--- src/rtl/floor_call_panel.sv ---
`default_nettype none
// ============================================================================
// floor_call_panel - debounces floor-call buttons, latches calls and lamps,
// and issues calls round-robin as single-cycle requests to the controller.
// Optional macro CALL_RESEND_EN re-arms issued calls left unserved too long.
// Revision: 1.0
// ============================================================================
module floor_call_panel #(
    parameter int NUM_FLOORS    = 8,
    parameter int DEB_CYCLES    = 4,
    parameter int REQ_GAP       = 2,
    parameter int RESEND_CYCLES = 64
) (
    input  logic                  clk,
    input  logic                  reset,
    input  logic [NUM_FLOORS-1:0] buttons,
    input  logic                  door,
    input  logic [2:0]            current_floor,
    input  logic                  emergency_stop,
    output logic [2:0]            req_floor,
    output logic                  req_valid,
    output logic [NUM_FLOORS-1:0] call_lamps,
    output logic [3:0]            pending_count
);

    localparam logic [0:0] ST_IDLE  = 1'b0;
    localparam logic [0:0] ST_GAP   = 1'b1;
    localparam logic [7:0] DEB_MAX  = 8'(DEB_CYCLES);
    localparam logic [3:0] GAP_LOAD = 4'(REQ_GAP);

    if (NUM_FLOORS != 8 || DEB_CYCLES < 1 || DEB_CYCLES > 255 ||
        REQ_GAP < 0 || REQ_GAP > 15 ||
        RESEND_CYCLES < 1 || RESEND_CYCLES > 65535) begin : g_param_check
        $error("floor_call_panel: parameter out of range");
    end

    logic [NUM_FLOORS-1:0] sync1;
    logic [NUM_FLOORS-1:0] sync2;
    logic [NUM_FLOORS-1:0] press;
    logic [7:0]            deb_cnt [NUM_FLOORS];

    logic [NUM_FLOORS-1:0] pending;
    logic [NUM_FLOORS-1:0] issued;
    logic [NUM_FLOORS-1:0] pend_n;
    logic [NUM_FLOORS-1:0] iss_n;
    logic [NUM_FLOORS-1:0] service_mask;
    logic [NUM_FLOORS-1:0] avail;

    logic [2:0]            search_start;
    logic [2:0]            sel;
    logic                  sel_found;
    logic                  issue_ok;
    logic                  issue;
    logic                  resend;

    logic [3:0]            gap_cnt;
    logic [0:0]            state;
    logic [0:0]            state_next;

    function automatic logic [3:0] popcount(input logic [NUM_FLOORS-1:0] v);
        logic [3:0] c;
        c = 4'd0;
        for (int i = 0; i < NUM_FLOORS; i++) begin
            c = c + 4'(v[i]);
        end
        return c;
    endfunction

    // Two-flop synchronizer feeding a saturating run-length debouncer.
    // press fires on the edge where the counter lands on DEB_CYCLES.
    always_ff @(posedge clk or posedge reset) begin
        if (reset) begin
            sync1 <= '0;
            sync2 <= '0;
            press <= '0;
            for (int f = 0; f < NUM_FLOORS; f++) begin
                deb_cnt[f] <= '0;
            end
        end else begin
            sync1 <= buttons;
            sync2 <= sync1;
            for (int f = 0; f < NUM_FLOORS; f++) begin
                press[f] <= sync2[f] && (deb_cnt[f] == DEB_MAX - 8'd1);
                if (!sync2[f]) begin
                    deb_cnt[f] <= '0;
                end else if (deb_cnt[f] != DEB_MAX) begin
                    deb_cnt[f] <= deb_cnt[f] + 8'd1;
                end
            end
        end
    end

    assign service_mask = door ? (NUM_FLOORS'(1) << current_floor) : '0;
    // A call being served this cycle is never handed out.
    assign avail        = pending & ~service_mask;

    always_comb begin
        logic [2:0] idx;
        sel       = search_start;
        sel_found = 1'b0;
        idx       = search_start;
        for (int k = 0; k < NUM_FLOORS; k++) begin
            idx = search_start + 3'(k);
            if (!sel_found && avail[idx]) begin
                sel       = idx;
                sel_found = 1'b1;
            end
        end
    end

    assign issue_ok = sel_found && !emergency_stop;

`ifdef CALL_RESEND_EN
    localparam logic [15:0] RESEND_LAST = 16'(RESEND_CYCLES - 1);
    logic [15:0] resend_timer;

    assign resend = (issued != '0) && !door && (resend_timer == RESEND_LAST);

    always_ff @(posedge clk or posedge reset) begin
        if (reset) begin
            resend_timer <= '0;
        end else if ((issued == '0) || door || resend) begin
            resend_timer <= '0;
        end else begin
            resend_timer <= resend_timer + 16'd1;
        end
    end
`else
    assign resend = 1'b0;
`endif

    // FSM: state register
    always_ff @(posedge clk or posedge reset) begin
        if (reset) begin
            state <= ST_IDLE;
        end else begin
            state <= state_next;
        end
    end

    // FSM: next state; GAP ends on the edge where gap_cnt reaches zero
    always_comb begin
        state_next = state;
        case (state)
            ST_IDLE: if (issue_ok) state_next = ST_GAP;
            ST_GAP:  if (gap_cnt <= 4'd1) state_next = ST_IDLE;
            default: state_next = ST_IDLE;
        endcase
    end

    // FSM: outputs
    always_comb begin
        issue = (state == ST_IDLE) && issue_ok;
    end

    // Ordering matters: resend, then issue, then new presses, and service last
    // so that a service always wins over any other update to the same floor.
    always_comb begin
        pend_n = pending;
        iss_n  = issued;
        if (resend) begin
            pend_n = pend_n | iss_n;
            iss_n  = '0;
        end
        if (issue) begin
            pend_n[sel] = 1'b0;
            iss_n[sel]  = 1'b1;
        end
        pend_n = pend_n | (press & ~call_lamps);
        pend_n = pend_n & ~service_mask;
        iss_n  = iss_n & ~service_mask;
    end

    always_ff @(posedge clk or posedge reset) begin
        if (reset) begin
            pending       <= '0;
            issued        <= '0;
            call_lamps    <= '0;
            pending_count <= '0;
            search_start  <= '0;
            req_valid     <= 1'b0;
            req_floor     <= '0;
            gap_cnt       <= '0;
        end else begin
            pending       <= pend_n;
            issued        <= iss_n;
            call_lamps    <= pend_n | iss_n;
            pending_count <= popcount(pend_n | iss_n);
            req_valid     <= issue;
            if (issue) begin
                req_floor    <= sel;
                search_start <= sel + 3'd1;
                gap_cnt      <= GAP_LOAD;
            end else if ((state == ST_GAP) && (gap_cnt != 4'd0)) begin
                gap_cnt <= gap_cnt - 4'd1;
            end
        end
    end

endmodule
`default_nettype wire

--- config.mk ---
export PLATFORM = asap7
export DESIGN_NAME = floor_call_panel
export DESIGN_NICKNAME = d
export VERILOG_FILES = /design/src/rtl/floor_call_panel.sv
export SDC_FILE = /design/constraint.sdc
export NUM_CORES = 1
export LEC_CHECK = 0
export ABC_AREA = 1
export BUFFER_PORTS_ARGS = -buffer_cell BUFx2_ASAP7_75t_R
export CELL_PAD_IN_SITES_DETAIL_PLACEMENT = 0
export CELL_PAD_IN_SITES_GLOBAL_PLACEMENT = 1
export CORE_UTILIZATION = 46
export CORNER = BC
export DETAILED_ROUTE_END_ITERATION = 8
export GPL_TIMING_DRIVEN = 0
export MAX_ROUTING_LAYER = M5
export PLACE_DENSITY_LB_ADDON = 0.1
export SYNTH_ARGS = -nofsm -noshare
export SYNTH_HDL_FRONTEND = slang
export SYNTH_SLANG_ARGS = --single-unit
export TNS_END_PERCENT = 30
--- constraint.sdc ---
# times in ps, capacitances in fF
create_clock -name clk -period 590 [get_ports clk]
set_input_delay 29.5 -clock clk [delete_from_list [all_inputs] [get_ports clk]]
set_output_delay 29.5 -clock clk [all_outputs]
set_load 1 [all_outputs]
--- asap7_excerpts/config.mk ---
# From asap7/config.mk (excerpt)
# A value set with ?= is a default, which the design's own settings replace.
export DONT_USE_CELLS          = *x1p*_ASAP7* *xp*_ASAP7*
export DONT_USE_CELLS          += SDF* ICG*
export MIN_ROUTING_LAYER       ?= M2
export MIN_CLK_ROUTING_LAYER   ?= M4
export MAX_ROUTING_LAYER       ?= M7
--- asap7_excerpts/tech.lef ---
# From asap7/lef/asap7_tech_1x_201209.lef (excerpt)
LAYER M1
  TYPE ROUTING ;
  DIRECTION VERTICAL ;
  PITCH 0.036 ;
  WIDTH 0.018 ;
END M1
LAYER M2
  TYPE ROUTING ;
  DIRECTION HORIZONTAL ;
  WIDTH 0.018 ;
  PITCH 0.045 0.036 ;
END M2
LAYER M3
  TYPE ROUTING ;
  DIRECTION VERTICAL ;
  PITCH 0.036 ;
  WIDTH 0.018 ;
END M3
LAYER M4
  TYPE ROUTING ;
  DIRECTION HORIZONTAL ;
  PITCH 0.048 ;
  WIDTH 0.024 ;
END M4
LAYER M5
  TYPE ROUTING ;
  DIRECTION VERTICAL ;
  PITCH 0.048 ;
  WIDTH 0.024 ;
END M5
LAYER M6
  TYPE ROUTING ;
  DIRECTION HORIZONTAL ;
  PITCH 0.064 ;
  WIDTH 0.032 ;
END M6
LAYER M7
  TYPE ROUTING ;
  DIRECTION VERTICAL ;
  PITCH 0.064 ;
  WIDTH 0.032 ;
  TYPE ROUTING ;
  DIRECTION VERTICAL ;
END M7
# From asap7/lef/asap7sc7p5t_28_R_1x_220121a.lef (excerpt)
SITE asap7sc7p5t
  CLASS CORE ;
  SIZE 0.054 BY 0.270 ;
END asap7sc7p5t
--- asap7_excerpts/setRC.tcl ---
# From asap7/setRC.tcl (excerpt)
# Resistance in kohm and capacitance in fF, per um of wire. Final timing uses extracted values instead.
set_layer_rc -layer M2 -resistance 4.62311E-02 -capacitance 1.84542E-01
set_layer_rc -layer M3 -resistance 3.63251E-02 -capacitance 1.53955E-01
set_layer_rc -layer M4 -resistance 2.03083E-02 -capacitance 1.89434E-01
set_layer_rc -layer M5 -resistance 1.93005E-02 -capacitance 1.71593E-01
set_layer_rc -layer M6 -resistance 1.18619E-02 -capacitance 1.76146E-01
set_layer_rc -layer M7 -resistance 1.25311E-02 -capacitance 1.47030E-01
set_wire_rc -signal -resistance 3.23151E-02 -capacitance 1.73323E-01
set_wire_rc -clock -resistance 5.13971E-02 -capacitance 1.44549E-01
--- asap7_excerpts/cells.lib ---
/* An excerpt, not the whole library; the values are those that the flow read. Cells: for some kinds
   of gate, the type with the most instances after synthesis of run 1. It also covers part of the
   worst setup path after synthesis of run 1. Some of that path's arcs have their delay table, in
   full. Of an arc's conditions, only those that set its delay on the path are kept. The other
   tables are samples, cut to their first index points. Units and nominal conditions, the same in
   each file, are given once. Other cells, attributes and tables are omitted. */
/* asap7/lib/NLDM/asap7sc7p5t_INVBUF_RVT_FF_nldm_220122.lib.gz */
library (asap7sc7p5t_INVBUF_RVT_FF_nldm_211120) {
  delay_model : table_lookup;
  capacitive_load_unit (1,ff);
  leakage_power_unit : "1pW";
  time_unit : "1ps";
  voltage_unit : "1V";
  nom_temperature : 0;
  nom_voltage : 0.77;
  operating_conditions (PVT_0P77V_0C) {
    process : 1;
    temperature : 0;
    voltage : 0.77;
  }
  cell (INVx1_ASAP7_75t_R) {
    area : 0.04374;
    leakage_power () {
      value : 32.6162;
    }
    pin (Y) {
      direction : output;
      function : "!A";
      max_capacitance : 46.08;
    }
    pin (A) {
      direction : input;
      capacitance : 0.683716;
    }
  }
}
/* asap7/lib/NLDM/asap7sc7p5t_OA_RVT_FF_nldm_211120.lib.gz */
library (asap7sc7p5t_OA_RVT_FF_nldm_211120) {
  lu_table_template (delay_template_7x7_x1) {
    variable_1 : input_net_transition;
    variable_2 : total_output_net_capacitance;
  }
  cell (OAI21x1_ASAP7_75t_R) {
    area : 0.11664;
    pin (Y) {
      direction : output;
      function : "(!A1 * !A2) + (!B)";
      max_capacitance : 46.08;
      timing () {
        related_pin : "A1";
        timing_sense : negative_unate;
        timing_type : combinational;
        cell_rise (delay_template_7x7_x1) {
          index_1 ("5, 10, 20, 40, 80, 160, 320");
          index_2 ("0.72, 1.44, 2.88, 5.76, 11.52, 23.04, 46.08");
          values ( \
            "7.6241, 9.54004, 13.247, 20.5936, 35.1885, 64.3767, 122.719", \
            "9.12952, 11.0154, 14.7337, 22.0504, 36.7651, 65.9289, 124.215", \
            "11.6419, 13.9745, 17.9575, 25.3339, 39.8842, 68.9281, 127.262", \
            "15.0582, 18.0923, 23.2044, 31.831, 46.4458, 75.3441, 133.735", \
            "19.9028, 23.8258, 30.5066, 41.588, 58.9753, 88.3953, 146.111", \
            "27.3357, 32.2726, 40.6349, 55.1452, 78.124, 113.971, 172.629", \
            "39.0794, 45.3435, 56.0742, 74.0835, 104.022, 150.002, 223.298" \
          );
        }
      }
    }
    pin (A1) {
      direction : input;
      capacitance : 1.23921;
    }
    pin (A2) {
      direction : input;
      capacitance : 1.07892;
    }
    pin (B) {
      direction : input;
      capacitance : 1.37889;
    }
  }
}
/* asap7/lib/NLDM/asap7sc7p5t_SIMPLE_RVT_FF_nldm_211120.lib.gz */
library (asap7sc7p5t_SIMPLE_RVT_FF_nldm_250407) {
  lu_table_template (delay_template_7x7) {
    variable_1 : input_net_transition;
    variable_2 : total_output_net_capacitance;
  }
  cell (FAx1_ASAP7_75t_R) {
    area : 0.20412;
    pin (CON) {
      direction : output;
      function : "(!A * !B) + (!A * !CI) + (!B * !CI)";
      max_capacitance : 46.08;
      timing () {
        related_pin : "CI";
        timing_sense : negative_unate;
        timing_type : combinational;
        when : "(A * !B)";
        cell_fall (delay_template_7x7) {
          index_1 ("5, 10, 20, 40, 80, 160, 320");
          index_2 ("0.72, 1.44, 2.88, 5.76, 11.52, 23.04, 46.08");
          values ( \
            "10.9892, 14.0294, 19.9788, 31.7355, 55.1373, 101.879, 195.346", \
            "12.4386, 15.5025, 21.48, 33.2613, 56.6808, 103.44, 196.913", \
            "15.3452, 18.5059, 24.4997, 36.3204, 59.7828, 106.553, 200.036", \
            "19.2568, 23.4233, 30.4684, 42.4802, 65.9482, 112.765, 206.252", \
            "24.2047, 29.6151, 38.8998, 53.9053, 78.3794, 125.249, 218.742", \
            "30.1801, 37.2975, 49.3791, 69.267, 100.411, 150.234, 243.798", \
            "37.2115, 46.3424, 62.2412, 88.3059, 129.615, 193.806, 293.949" \
          );
        }
      }
    }
    pin (SN) {
      direction : output;
      function : "(A * B * !CI) + (A * !B * CI) + (!A * B * CI) + (!A * !B * !CI)";
      max_capacitance : 46.08;
    }
    pin (A) {
      direction : input;
      capacitance : 2.04328;
    }
    pin (B) {
      direction : input;
      capacitance : 2.24198;
    }
    pin (CI) {
      direction : input;
      capacitance : 1.65129;
    }
  }
  cell (NAND2x1_ASAP7_75t_R) {
    area : 0.08748;
    cell_leakage_power : 73.0228;
    leakage_power () {
      value : 73.0228;
    }
    pin (Y) {
      direction : output;
      function : "(!A) + (!B)";
      max_capacitance : 46.08;
    }
    pin (A) {
      direction : input;
      capacitance : 1.07898;
    }
    pin (B) {
      direction : input;
      capacitance : 1.08055;
    }
  }
  cell (NOR2x1_ASAP7_75t_R) {
    area : 0.08748;
    cell_leakage_power : 45.8729;
    leakage_power () {
      value : 45.8729;
    }
    pin (Y) {
      direction : output;
      function : "(!A * !B)";
      max_capacitance : 46.08;
    }
    pin (A) {
      direction : input;
      capacitance : 1.08944;
    }
    pin (B) {
      direction : input;
      capacitance : 1.10419;
    }
  }
}
/* asap7/lib/NLDM/asap7sc7p5t_SEQ_RVT_FF_nldm_220123.lib */
library (asap7sc7p5t_SEQ_RVT_FF_nldm_220123) {
  power_lut_template (passive_power_template_7x1) {
    variable_1 : input_transition_time;
  }
  cell (DFFASRHQNx1_ASAP7_75t_R) {
    area : 0.37908;
    leakage_power () {
      value : 190.671;
    }
    pin (QN) {
      direction : output;
      function : "IQN";
      max_capacitance : 46.08;
    }
    pin (CLK) {
      direction : input;
      capacitance : 0.503152;
      internal_power () {
        when : "(!D * !RESETN * !SETN * !QN)";
        rise_power (passive_power_template_7x1) {
          index_1 ("5, 10");
          values ( \
            "0.3345, 0.32966" \
          );
        }
      }
    }
    pin (D) {
      direction : input;
      capacitance : 0.623429;
    }
    pin (RESETN) {
      direction : input;
      capacitance : 0.802909;
    }
    pin (SETN) {
      direction : input;
      capacitance : 1.16446;
    }
    ff (IQN,IQNN) {
      clear : "!SETN";
      clocked_on : "CLK";
      next_state : "!D";
      preset : "!RESETN";
    }
  }
}
# Cells and area after synthesis of run 1, for the excerpt's cell types
# synth_cell_usage
cell	n	total_area_um2
INVx1	152	6.648
DFFASRHQNx1	128	48.522
NOR2x1	98	8.573
NAND2x1	75	6.561
OAI21x1	40	4.666
FAx1	4	0.816
other types (30)	311	33.301
total	808	109.088

# Worst setup path after synthesis of run 1, arc by arc
# OpenSTA, ideal clock, no wires.
# synth_path_start
path_kind	register to register
launch_clk_at_ps	0.0
# synth_arcs
cell	pins	edges	in_slew_ps	fanout	output_load_fF	cell_delay_ps	out_arrival_ps
DFFASRHQNx1	CLK -> QN	rise -> rise	0.0	4	3.98	48.5	48.5
INVx2	A -> Y	rise -> fall	33.7	10	9.98	23.0	71.5
BUFx2	A -> Y	fall -> fall	30.6	10	10.02	32.0	103.4
NAND2x1	A -> Y	fall -> rise	27.9	2	1.74	17.6	121.0
AOI21x1	A2 -> Y	rise -> fall	20.0	1	1.22	9.5	130.5
OAI21x1	A1 -> Y	fall -> rise	18.2	1	1.08	12.3	142.8
NAND2x1	B -> Y	rise -> fall	15.0	3	3.31	13.3	156.2
NOR2x1	B -> Y	fall -> rise	19.0	4	4.24	19.6	175.7
NAND3x1	A -> Y	rise -> fall	29.3	4	5.04	20.5	196.2
INVx2	A -> Y	fall -> rise	30.8	3	3.42	14.3	210.5
NAND2x1	B -> Y	rise -> fall	17.5	1	1.05	8.2	218.7
NAND2x1	A -> Y	fall -> rise	11.2	2	1.92	13.1	231.9
[... 6 more ...]	n/a	n/a	n/a	n/a	n/a	n/a	n/a
AO21x1	A1 -> Y	rise -> rise	17.2	1	1.32	16.2	329.6
INVx2	A -> Y	rise -> fall	11.3	2	1.19	5.4	335.0
OR2x2	B -> Y	fall -> fall	5.9	2	2.66	18.6	353.6
FAx1	A -> SN	fall -> fall	11.0	1	0.68	28.0	381.6
INVx1	A -> Y	fall -> rise	19.5	1	1.65	12.1	393.7
FAx1	CI -> SN	rise -> fall	14.9	1	0.68	28.6	422.3
INVx1	A -> Y	fall -> rise	19.9	1	1.65	12.2	434.4
FAx1	CI -> CON	rise -> fall	15.0	1	0.68	13.7	448.2
INVx1	A -> Y	fall -> rise	19.4	1	2.04	13.3	461.4
FAx1	A -> SN	rise -> fall	16.9	3	3.31	62.2	523.7
INVx1	A -> Y	fall -> rise	52.2	2	2.46	21.8	545.5
XOR2x2	B -> Y	rise -> rise	26.8	1	0.62	28.4	573.8
# synth_path_end
t_arrival_ps	573.8
required_ps	575.3
slack_ps	1.5

==> qor.yml, run 1 <==
outcome:
  status: "finished clean"
global_route:
  grt_pass1_vias: 6596
  grt_pass1_wl_um: 3088
  grt_overflow_total: 0
  grt_max_degree: 58
  grt_usage_pct: 10.22
routing:
  wire_per_inst_um: 1.573
  ant_nets: 0
  via_per_inst: 5.996
  drc: 0
  drtIter0Drc: 114
  drt-pass1-iter-count: 4
  wl_m4_um: 81
  routed_wl_um: 1859
  wl_m3_um: 966
  route.vias.total: 7087
  wl_m2_um: 774
setup_path:
  reg2reg_from: "search_start[1]"
  critPathMaxFanout: 6
  cp-end-kind: "flop"
  crit_type: "reg2reg"
  crit_path_end: "pending_count[1]"
  worst-r2r-cell-count: 26
  critical_path.startpoint: "search_start[1]"
  required_ps: 637
  reg2reg_slack_ps: 21
  timing.rr.end: "pending_count[1]"
  cp-start-kind: "flop"
  cp.arrival_ps: 616
cells_and_area:
  final_layout_size_suffix_gt1_share_pct: 26.17
  regArea_um2: 48.52
  stdcell_area_um2: 133.2
  diodes: 0
  num-fill-cells: 1260
  multi_input_area_um2: 52.18
  area_growth_syn_to_layout_pct: 22.07
  final_nets: 1076
synthesis:
  synth_compound_area_share_pct: 15.09
  synthXorXnorAreaFrac_pct: 2.660
  synth-seq-cells: 128
  synth_top_flop_cell: "DFFASRHQNx1"
  synth-seq-area-share_pct: 44.48
  syn_avg_cell_area_um2: 0.1350
  yosysUniqueCellTypes: 36
  yosys_warnings: 1
  yosys.area_share.simple_pct: 28.83
  synth_top_area_share_pct: 44.48
  synth_area_um2: 109.1
  synth_comb_area_leader: "simple AND/OR/NAND/NOR gates"
  synth_fa_ha_area_share_pct: 0.7485
  postSynthCellCount: 808
  async_reset_ff_share_pct: 100.0
  ys_top_cells_by_count: "INVx1 (152), DFFASRHQNx1 (128), NOR2x1 (98)"
  yosysTopAreaCell: "DFFASRHQNx1"
  synthMostInstantiatedCell: "INVx1"
  synth.area.top_cells: "DFFASRHQNx1 (44%), NOR2x1 (7.9%), INVx1 (6.1%)"
run:
  cap_violations: 0
die:
  fp.dieH_um: 17.40
  num_rows: 56
  die_area_um2: 302.7
  initial_core_util_pct: 47.05
  die_w_um: 17.40
  ioPinCount: 31
  coreArea_um2: 231.9
cts:
  htree_levels: 4
  clock_path_buffers: 2
  cts_tree: "done"
  cts.sinks: 128
  clk_pin_slew_ps: 11
  cts_inserted_buffers: 17
  cts_root_buf: "BUFx4"
  clkLatencyLatePin_ps: 62
sta:
  slew_violations: 0
  min_period_ps: 569.5
  setup_violations: 0
  max_freq_mhz: 1756
  slew_headroom_pct: 62.53
  finalHoldViolCount: 0
  worstMarginPinSlew_ps: 119.9
  final.setup_skew_ps: 4.341
  fin_tns_setup_ps: 0
  min_period_over_period_pct: 96.52
  hold_slack_ps: 3.346
  rsz0062_at_grt: "yes"
power:
  p_leak_nw: 67.48
  ir_drop_mv: 9.044
  report.power.total_mw: 2.378
  p_per_area_nw_per_um2: 17860
worst_hold_path:
  hold_depth: 4
  hp-class: "in2reg"
placed_design:
  portBuffers: 28
  place.detailed.hpwl_um: 1378
  globalplace.congestion: 0.6096
  placed_area_um2: 120.6
what timing repair did:
action	CTS	global route
hold buffers	34	2
setup buffers	16	21
endpoints found under the setup margin	3	3
endpoints found under the hold margin	38	2
resized for setup	5	12
gates cloned	0	0
pin swaps	8	23
critical path, stage by stage, from the launching register on:
cell and delay (ps):
DFFASRHQNx1 42, BUFx6f 18, XOR2x2 34, BUFx6f 18, AOI21x1 8, OAI21x1 11
NAND2x1 13, NAND2x2 15, NOR3x2 18, NAND3x2 20, NOR3x2 23, AND2x4 19
AOI21x1 21, NOR2x1 23, NAND2x1 18, AO21x1 17, INVx2 6, OR2x2 20
FAx1 30, INVx1 13, FAx1 31, INVx1 13, FAx1 15, INVx1 14
FAx1 42, INVx1 19, XOR2x2 27
worst min path at each step:
stage / startpoint / end / slack [ps]
after floorplan: buttons[0] / sync1[0] / 20
after global placement: buttons[5] / sync1[5] / 31
after detailed placement: buttons[3] / sync1[3] / 31
after CTS: buttons[2] / sync1[2] / 0.3
after global routing: buttons[7] / sync1[7] / 2
final: buttons[7] / sync1[7] / 3
report_power, final:
| part | leakage (nW) | switching [mW] | internal (mW) |
|---|---|---|---|
| registers | 13.8 | 0.0284 | 0.329 |
| clock network | 5.21 | 0.144 | 0.240 |
| logic | 48.5 | 0.948 | 0.689 |
per-layer routing:
metal  vias up  track usage [%]  part of all wire [%]
M7           -                -                     0
M1        2885                -                     -
M2        3985            18.12                    42
M3         178            16.24                    52
M4          39            2.063                   4.4
M5           0            1.839                   1.9
M6           0                -                     0
sequential cells by signal (all words and copies together) (netlist names):
name / flops
sync1: 8
sync2: 8
issued: 8
pending: 8
search_start: 3
pending_count: 4
call_lamps: 8
state: 1
req_valid: 1
gap_cnt: 4
press: 8
deb_cnt: 64
req_floor: 3
per-stage QoR:
| stage | utilization (%) | std cells | setup slack (ps) |
|---|---|---|---|
| 4_1_cts | 56.26 | 1159 | 0.07477 |
| 3_3_place_gp | 51.73 | 1075 | -50.66 |
| 5_1_grt | 57.43 | 1182 | -3.246 |
| 6_report | 57.43 | 1182 | 20.53 |
| 2_1_floorplan | - | 935 | 1.465 |
| 3_5_place_dp | 52.02 | 1077 | -53.15 |
cell type report:
| class | count | area share [%] |
|---|---|---|
| buffer | 15 | 1.095 |
| clock buffer | 24 | 3.668 |
| clock inverter | 8 | 0.5475 |
| inverter | 164 | 5.705 |
| multi-input combinational | 500 | 39.19 |
| sequential | 128 | 36.44 |
| tap | 112 | 2.453 |
| tie | 128 | 4.205 |
| timing repair buffer | 103 | 6.701 |
placed cells by master, fill, tap and decap left out, types with 29 or more instances in the layout:
master       instances
OAI21x1             40
NAND2x1             72
INVx1              148
TIEHIx1            128
AND2x2              36
AND3x1              58
AOI21x1             46
AO21x1              34
OA21x2              29
DFFASRHQNx1        128
NOR2x1              97
BUFx2               70
BUFx3               35
cell families (layout without fill, tap and decap cells):
logic type                 count (synthesis)  in the layout
AOI/OAI and AO/OA                        153            153
xor gates and xnor gates                  18             18
adders and majority gates                  4              4
buffers and inverters                    179            314
DFF                                      128            128
other                                      1            128
and+or+nand+nor                          325            325
(Power assumes the default switching activity.)
==> run 2, diff against run 1 <==
==> constraint.sdc (replaced) <==
# times in ps, capacitances in fF
create_clock -name clk -period 590 [get_ports clk]
set_input_delay 88.5 -clock clk [delete_from_list [all_inputs] [get_ports clk]]
set_output_delay 88.5 -clock clk [all_outputs]
set_load 1 [all_outputs]
==> run 2 against run 1 <==
Effect of this change: critical path depth increased by 2; sequential power about the same; clock power down 6.5%; sequential share of layout area rose by 0.27 points; via count down 1.8%; first-iteration DRC count grew 17%; final cell count shrank 2.3%; worst hold slack gained 20 ps; global-route usage fell by 0.23 points; critical endpoint unchanged; die area unchanged.
==> qor.yml, run 2 (synthesis results as in run 1) <==
routing:
  wire_per_inst_um: 1.590
  via_per_inst: 6.027
  drt-pass1-iter-count: 3
  drtIter0Drc: 133
  routed_wl_um: 1836
  route.vias.total: 6961
  ant_nets: 0
  drc: 0
sta:
  slew_violations: 0
  min_period_over_period_pct: 96.31
  rsz0062_at_grt: "yes"
  max_freq_mhz: 1760
  finalHoldViolCount: 0
  fin_ws_ps: 21.74
  final.setup_skew_ps: 4.242
  slew_headroom_pct: 74.50
  setup_violations: 0
  worstMarginPinSlew_ps: 81.62
  hold_slack_ps: 23.24
  min_period_ps: 568.3
power:
  p_comb_share_pct: 69.7
  power.internal_mw: 1.220
  p_seq_share_pct: 15.1
  p_leak_nw: 66.34
  report.power.total_mw: 2.362
  ir_drop_mv: 9.265
  p_per_area_nw_per_um2: 17870
  sw_frac_of_total_pct: 48.36
  clkPwrFrac_pct: 15.2
  p_sw_mw: 1.142
cells_and_area:
  final_nets: 1049
  area_growth_syn_to_layout_pct: 21.17
  layout_common_cells: "INVx1 (147), DFFASRHQNx1 (128), TIEHIx1 (128)"
  regArea_um2: 48.52
  final_common_cell: "INVx1"
  multi_input_area_um2: 52.28
  regMostFlops: "deb_cnt"
  largest_register_ffs: 64
  diodes: 0
  final_layout_size_suffix_gt1_share_pct: 24.64
  num-fill-cells: 1299
worst_hold_path:
  hp-class: "in2reg"
die:
  initial_core_util_pct: 47.05
  die_w_um: 17.40
  ioPinCount: 31
  num_rows: 56
  die_area_um2: 302.7
  coreArea_um2: 231.9
  fp.dieH_um: 17.40
cts:
  clock_path_buffers: 2
  cts_inserted_buffers: 17
  cts_root_buf: "BUFx4"
  clkLatencyLatePin_ps: 63
  htree_levels: 4
  cts_hold_buf: 0
  cts_tree: "done"
  clk_pin_slew_ps: 14
  cts.sinks: 128
global_route:
  grt_pass1_wl_um: 3026
  grt_overflow_total: 0
  grt_usage_pct: 9.984
  grt_max_degree: 61
  grt_pass1_vias: 6392
setup_path:
  critPathMaxFanout: 10
  path_buf_inv: 9
  crit_top_cell: "NAND2x1"
  cp_slowest_cell: "DFFASRHQNx1"
  crit_type: "reg2reg"
  cp-end-kind: "flop"
  cp.arrival_ps: 615
  cp-start-kind: "flop"
  required_ps: 636
  cpLargestDelayFamily: "simple AND/OR/NAND/NOR gates"
  cpPeakStageDelay_ps: 43
placed_design:
  place.detailed.hpwl_um: 1383
  place_ws_ps: -105.2
  portBuffers: 28
  globalplace.congestion: 0.6196
outcome:
  status: "finished clean"
run:
  cap_violations: 0
-- run 2: cell types whose count changed in the layout (fill, tap and decap cells not counted), moves of 3 or more --
| cell | delta |
|---|---|
| NAND2x2 | +3 |
| BUFx3 | +9 |
| CKINVDCx5p33 | +5 |
| NAND2x1 | -3 |
| BUFx12 | -4 |
| BUFx2 | -36 |
-- run 2: cell type report --
type                       count  area share, %
timing repair buffer          76          5.250
sequential                   128          36.71
inverter                     164          5.780
timing repair inverter         1        0.05515
clock inverter                13          1.985
multi-input combinational    500          39.55
clock buffer                  19          2.857
tap                          112          2.471
tie                          128          4.236
buffer                        14          1.103
-- run 2: path summary, 6_finish.rpt --
path | cells after the start | slack, ps | to | from
worst max-delay path | 28 | 22 | pending_count[1] | search_start[0]
worst min-delay path | 1 | 23 | sync1[3] | buttons[3]
worst max register to register | 28 | 22 | pending_count[1] | search_start[0]
worst min register to register | 1 | 31 | sync2[4] | sync1[4]
max in group asynchronous | 3 | 500 | deb_cnt[29] | reset
min in group asynchronous | 2 | 28 | deb_cnt[57] | reset
-- run 2: what timing repair did --
action / CTS / global route
cloned: 0 / 2
pin swaps: 8 / 32
resized for setup: 4 / 23
setup buffers: 14 / 31
endpoints found under the setup margin: 3 / 4
-- run 2: per-layer routing --
| metal | vias up | wire length [um] | track usage (%) |
|---|---|---|---|
| M7 | - | 0 | - |
| M6 | 0 | 0 | - |
| M5 | 0 | 34 | 1.705 |
| M4 | 35 | 88 | 2.218 |
| M3 | 180 | 946 | 15.54 |
| M2 | 3913 | 766 | 17.99 |
| M1 | 2833 | - | - |
-- run 2: stage by stage --
| step | cell area, um2 | utilization (%) | cells | setup TNS, ps |
|---|---|---|---|---|
| 3_5_place_dp | 120.6 | 52.02 | 1077 | -321.0 |
| 5_1_grt | 132.2 | 57.00 | 1155 | -1.995 |
| 3_3_place_gp | 120.0 | 51.73 | 1075 | -320.3 |
| 4_1_cts | 128.5 | 55.42 | 1123 | 0 |
| 2_1_floorplan | 114.6 | - | 935 | -79.34 |
| 6_report | 132.2 | 57.00 | 1155 | 0 |
-- run 2: power by group through the flow --
stage	clock (mW)	combinational (mW)	sequential [mW]
3_3_place_gp	0	1.37	0.367
5_1_grt	0.376	1.72	0.360
4_1_cts	0.364	1.50	0.358
3_5_place_dp	0	1.37	0.365
6_report	0.359	1.65	0.357
2_1_floorplan	0	1.23	0.363
-- run 2: worst register-to-register path: cells and delay by family, from the launching register on --
family	cells	stage delay (ps)
flip-flops	1	43
adder cells (fa/ha/maj)	4	116
AND/OR/NAND/NOR	11	181
buffers and inverters	9	144
AO/OA/AOI/OAI	3	42
XOR/XNOR	1	27
==> run 3, diff against run 2 <==
--- a/config.mk
+++ b/config.mk
@@ -6,9 +6,12 @@
 export NUM_CORES = 1
 export LEC_CHECK = 0
 export ABC_AREA = 1
+export ABC_CLOCK_PERIOD_IN_PS = 590
 export BUFFER_PORTS_ARGS = -buffer_cell BUFx2_ASAP7_75t_R
 export CELL_PAD_IN_SITES_DETAIL_PLACEMENT = 0
 export CELL_PAD_IN_SITES_GLOBAL_PLACEMENT = 1
+export CORE_ASPECT_RATIO = 0.5
+export CORE_MARGIN = 1.5
 export CORE_UTILIZATION = 46
 export CORNER = BC
 export DETAILED_ROUTE_END_ITERATION = 8
==> run 3 against run 2 <==
Effect of this change: maximum frequency fell by 0.56%; cell area rose by 0.28%; first-iteration DRC count rose by 9.8%; clock power rose by 38%; count of clock-buffer cells in the layout rose by 5; wire length rose by 1.1%; register-to-register slack got worse by 3 ps; via count rose by 0.57%; critical path depth rose by 1; core utilization rose by 0.84 points; critical path type unchanged; largest cell class unchanged; highest routed layer unchanged.
==> qor.yml, run 3 (synthesis results as in run 1) <==
routing:
  via_per_inst: 6.240
  drt-pass1-iter-count: 3
  ant_nets: 0
  routed_wl_um: 1857
  route.vias.total: 7001
  drc: 0
  wire_per_inst_um: 1.655
  drtIter0Drc: 146
setup_path:
  reg2reg_from: "search_start[1]"
  required_ps: 633
  path_buf_inv: 9
  cp-start-kind: "flop"
  critical_path.startpoint: "search_start[1]"
  cpLargestDelayFamily: "simple AND/OR/NAND/NOR gates"
  cp_slowest_cell: "DFFASRHQNx1"
  crit_type: "reg2reg"
  cpPeakStageDelay_ps: 41
  critPathMaxFanout: 8
  crit_top_cell: "NAND2x1"
  cp-end-kind: "flop"
  cp.arrival_ps: 614
placed_design:
  place_ws_ps: -107.8
  place.detailed.hpwl_um: 1398
  dp_cells: 1043
  portBuffers: 28
  globalplace.congestion: 0.5878
cells_and_area:
  final_common_cell: "INVx1"
  final_nets: 1050
  final_layout_size_suffix_gt1_share_pct: 24.81
  regMostFlops: "deb_cnt"
  finalNonFillerCells: 1122
  num-fill-cells: 1265
  largest_register_ffs: 64
  layout_common_cells: "INVx1 (147), DFFASRHQNx1 (128), TIEHIx1 (128)"
  diodes: 0
  area_growth_syn_to_layout_pct: 21.50
cts:
  cts.sinks: 128
  cts_tree: "done"
  clkLatencyLatePin_ps: 60
  clk_pin_slew_ps: 9
  clock_path_buffers: 2
  cts_root_buf: "BUFx8"
  cts_inserted_buffers: 17
  htree_levels: 4
outcome:
  status: "finished clean"
sta:
  fin_tns_setup_ps: 0
  slew_headroom_pct: 75.23
  hold_slack_ps: 26.39
  final.setup_skew_ps: 5.895
  rsz0062_at_grt: "yes"
  finalHoldViolCount: 0
  slew_violations: 0
  setup_violations: 0
  min_period_ps: 571.5
  min_period_over_period_pct: 96.86
  max_freq_mhz: 1750
  worstMarginPinSlew_ps: 79.27
  fin_ws_ps: 18.54
global_route:
  grt_overflow_total: 0
  grt_usage_pct: 8.866
  grt_pass1_wl_um: 3077
  grt_max_degree: 56
  grt_pass1_vias: 6544
die:
  ioPinCount: 31
  num_rows: 39
  initial_core_util_pct: 47.60
  die_area_um2: 344.1
  die_w_um: 24.78
  fp.dieH_um: 13.89
  coreArea_um2: 229.2
power:
  p_per_area_nw_per_um2: 18660
  ir_drop_mv: 10.33
  p_leak_nw: 69.23
run:
  cap_violations: 0
worst_hold_path:
  hp-class: "in2reg"
  hp-start: "buttons[0]"
[run 3: worst register-to-register path, delay by kind of cell (launching register included)]
family / cells / stage delay, ps
buf+inv: 9 / 128
flops: 1 / 41
xor+xnor: 2 / 61
compound gates: 3 / 45
fa+ha+maj: 4 / 115
simple gates: 11 / 163
[run 3: layer usage]
metal	track usage (%)	up-vias	routed length (um)
M1	-	2834	-
M2	15.44	3907	777
M3	13.87	211	942
M4	1.861	49	92
M5	2.046	0	44
M6	-	0	0
M7	-	-	0
[run 3: area by class of cell]
class                           instances  area, um2  share of cell area, %
Inverter                              164      7.611                  5.742
Buffer                                 15      1.545                  1.166
Tap cell                               78      2.274                  1.716
Tie cell                              128      5.599                  4.224
Sequential cell                       128      48.52                  36.61
Clock buffer                           24      6.663                  5.027
Clock inverter                          8     0.9769                 0.7370
Timing Repair Buffer                   77      6.926                  5.225
Multi-Input combinational cell        500      52.43                  39.56
[run 3: timing repair]
action	4_1_cts	5_1_grt
cloned	0	1
hold buffers	0	0
setup endpoints to repair	4	4
setup buffers	16	30
pin swaps	11	41
gates resized for setup	6	19
[run 3: stage by stage]
stage	util [%]	power (mW)	cell area (um2)
2_1_floorplan	-	1.594	114.6
3_3_place_gp	51.91	1.727	119.0
3_5_place_dp	52.20	1.735	119.6
4_1_cts	56.30	2.345	129.0
5_1_grt	57.84	2.575	132.5
6_report	57.84	2.473	132.5
[run 3: where the power goes]
part           switching [mW]  leakage, nW  total [mW]  internal (mW)
sequential             0.0286         13.8       0.359          0.330
combinational           0.947         48.2        1.62          0.673
clock                   0.164         7.23       0.494          0.330
[run 3: path summary, 6_finish.rpt]
kind,end,slack [ps],depth (start not counted)
min in group asynchronous,deb_cnt[61],41,2
worst max-delay path,pending_count[1],19,29
worst min register to register,sync2[1],28,1
worst min-delay path,sync1[0],26,1
worst max register to register,pending_count[1],19,29
max in group asynchronous,pending[6],454,4
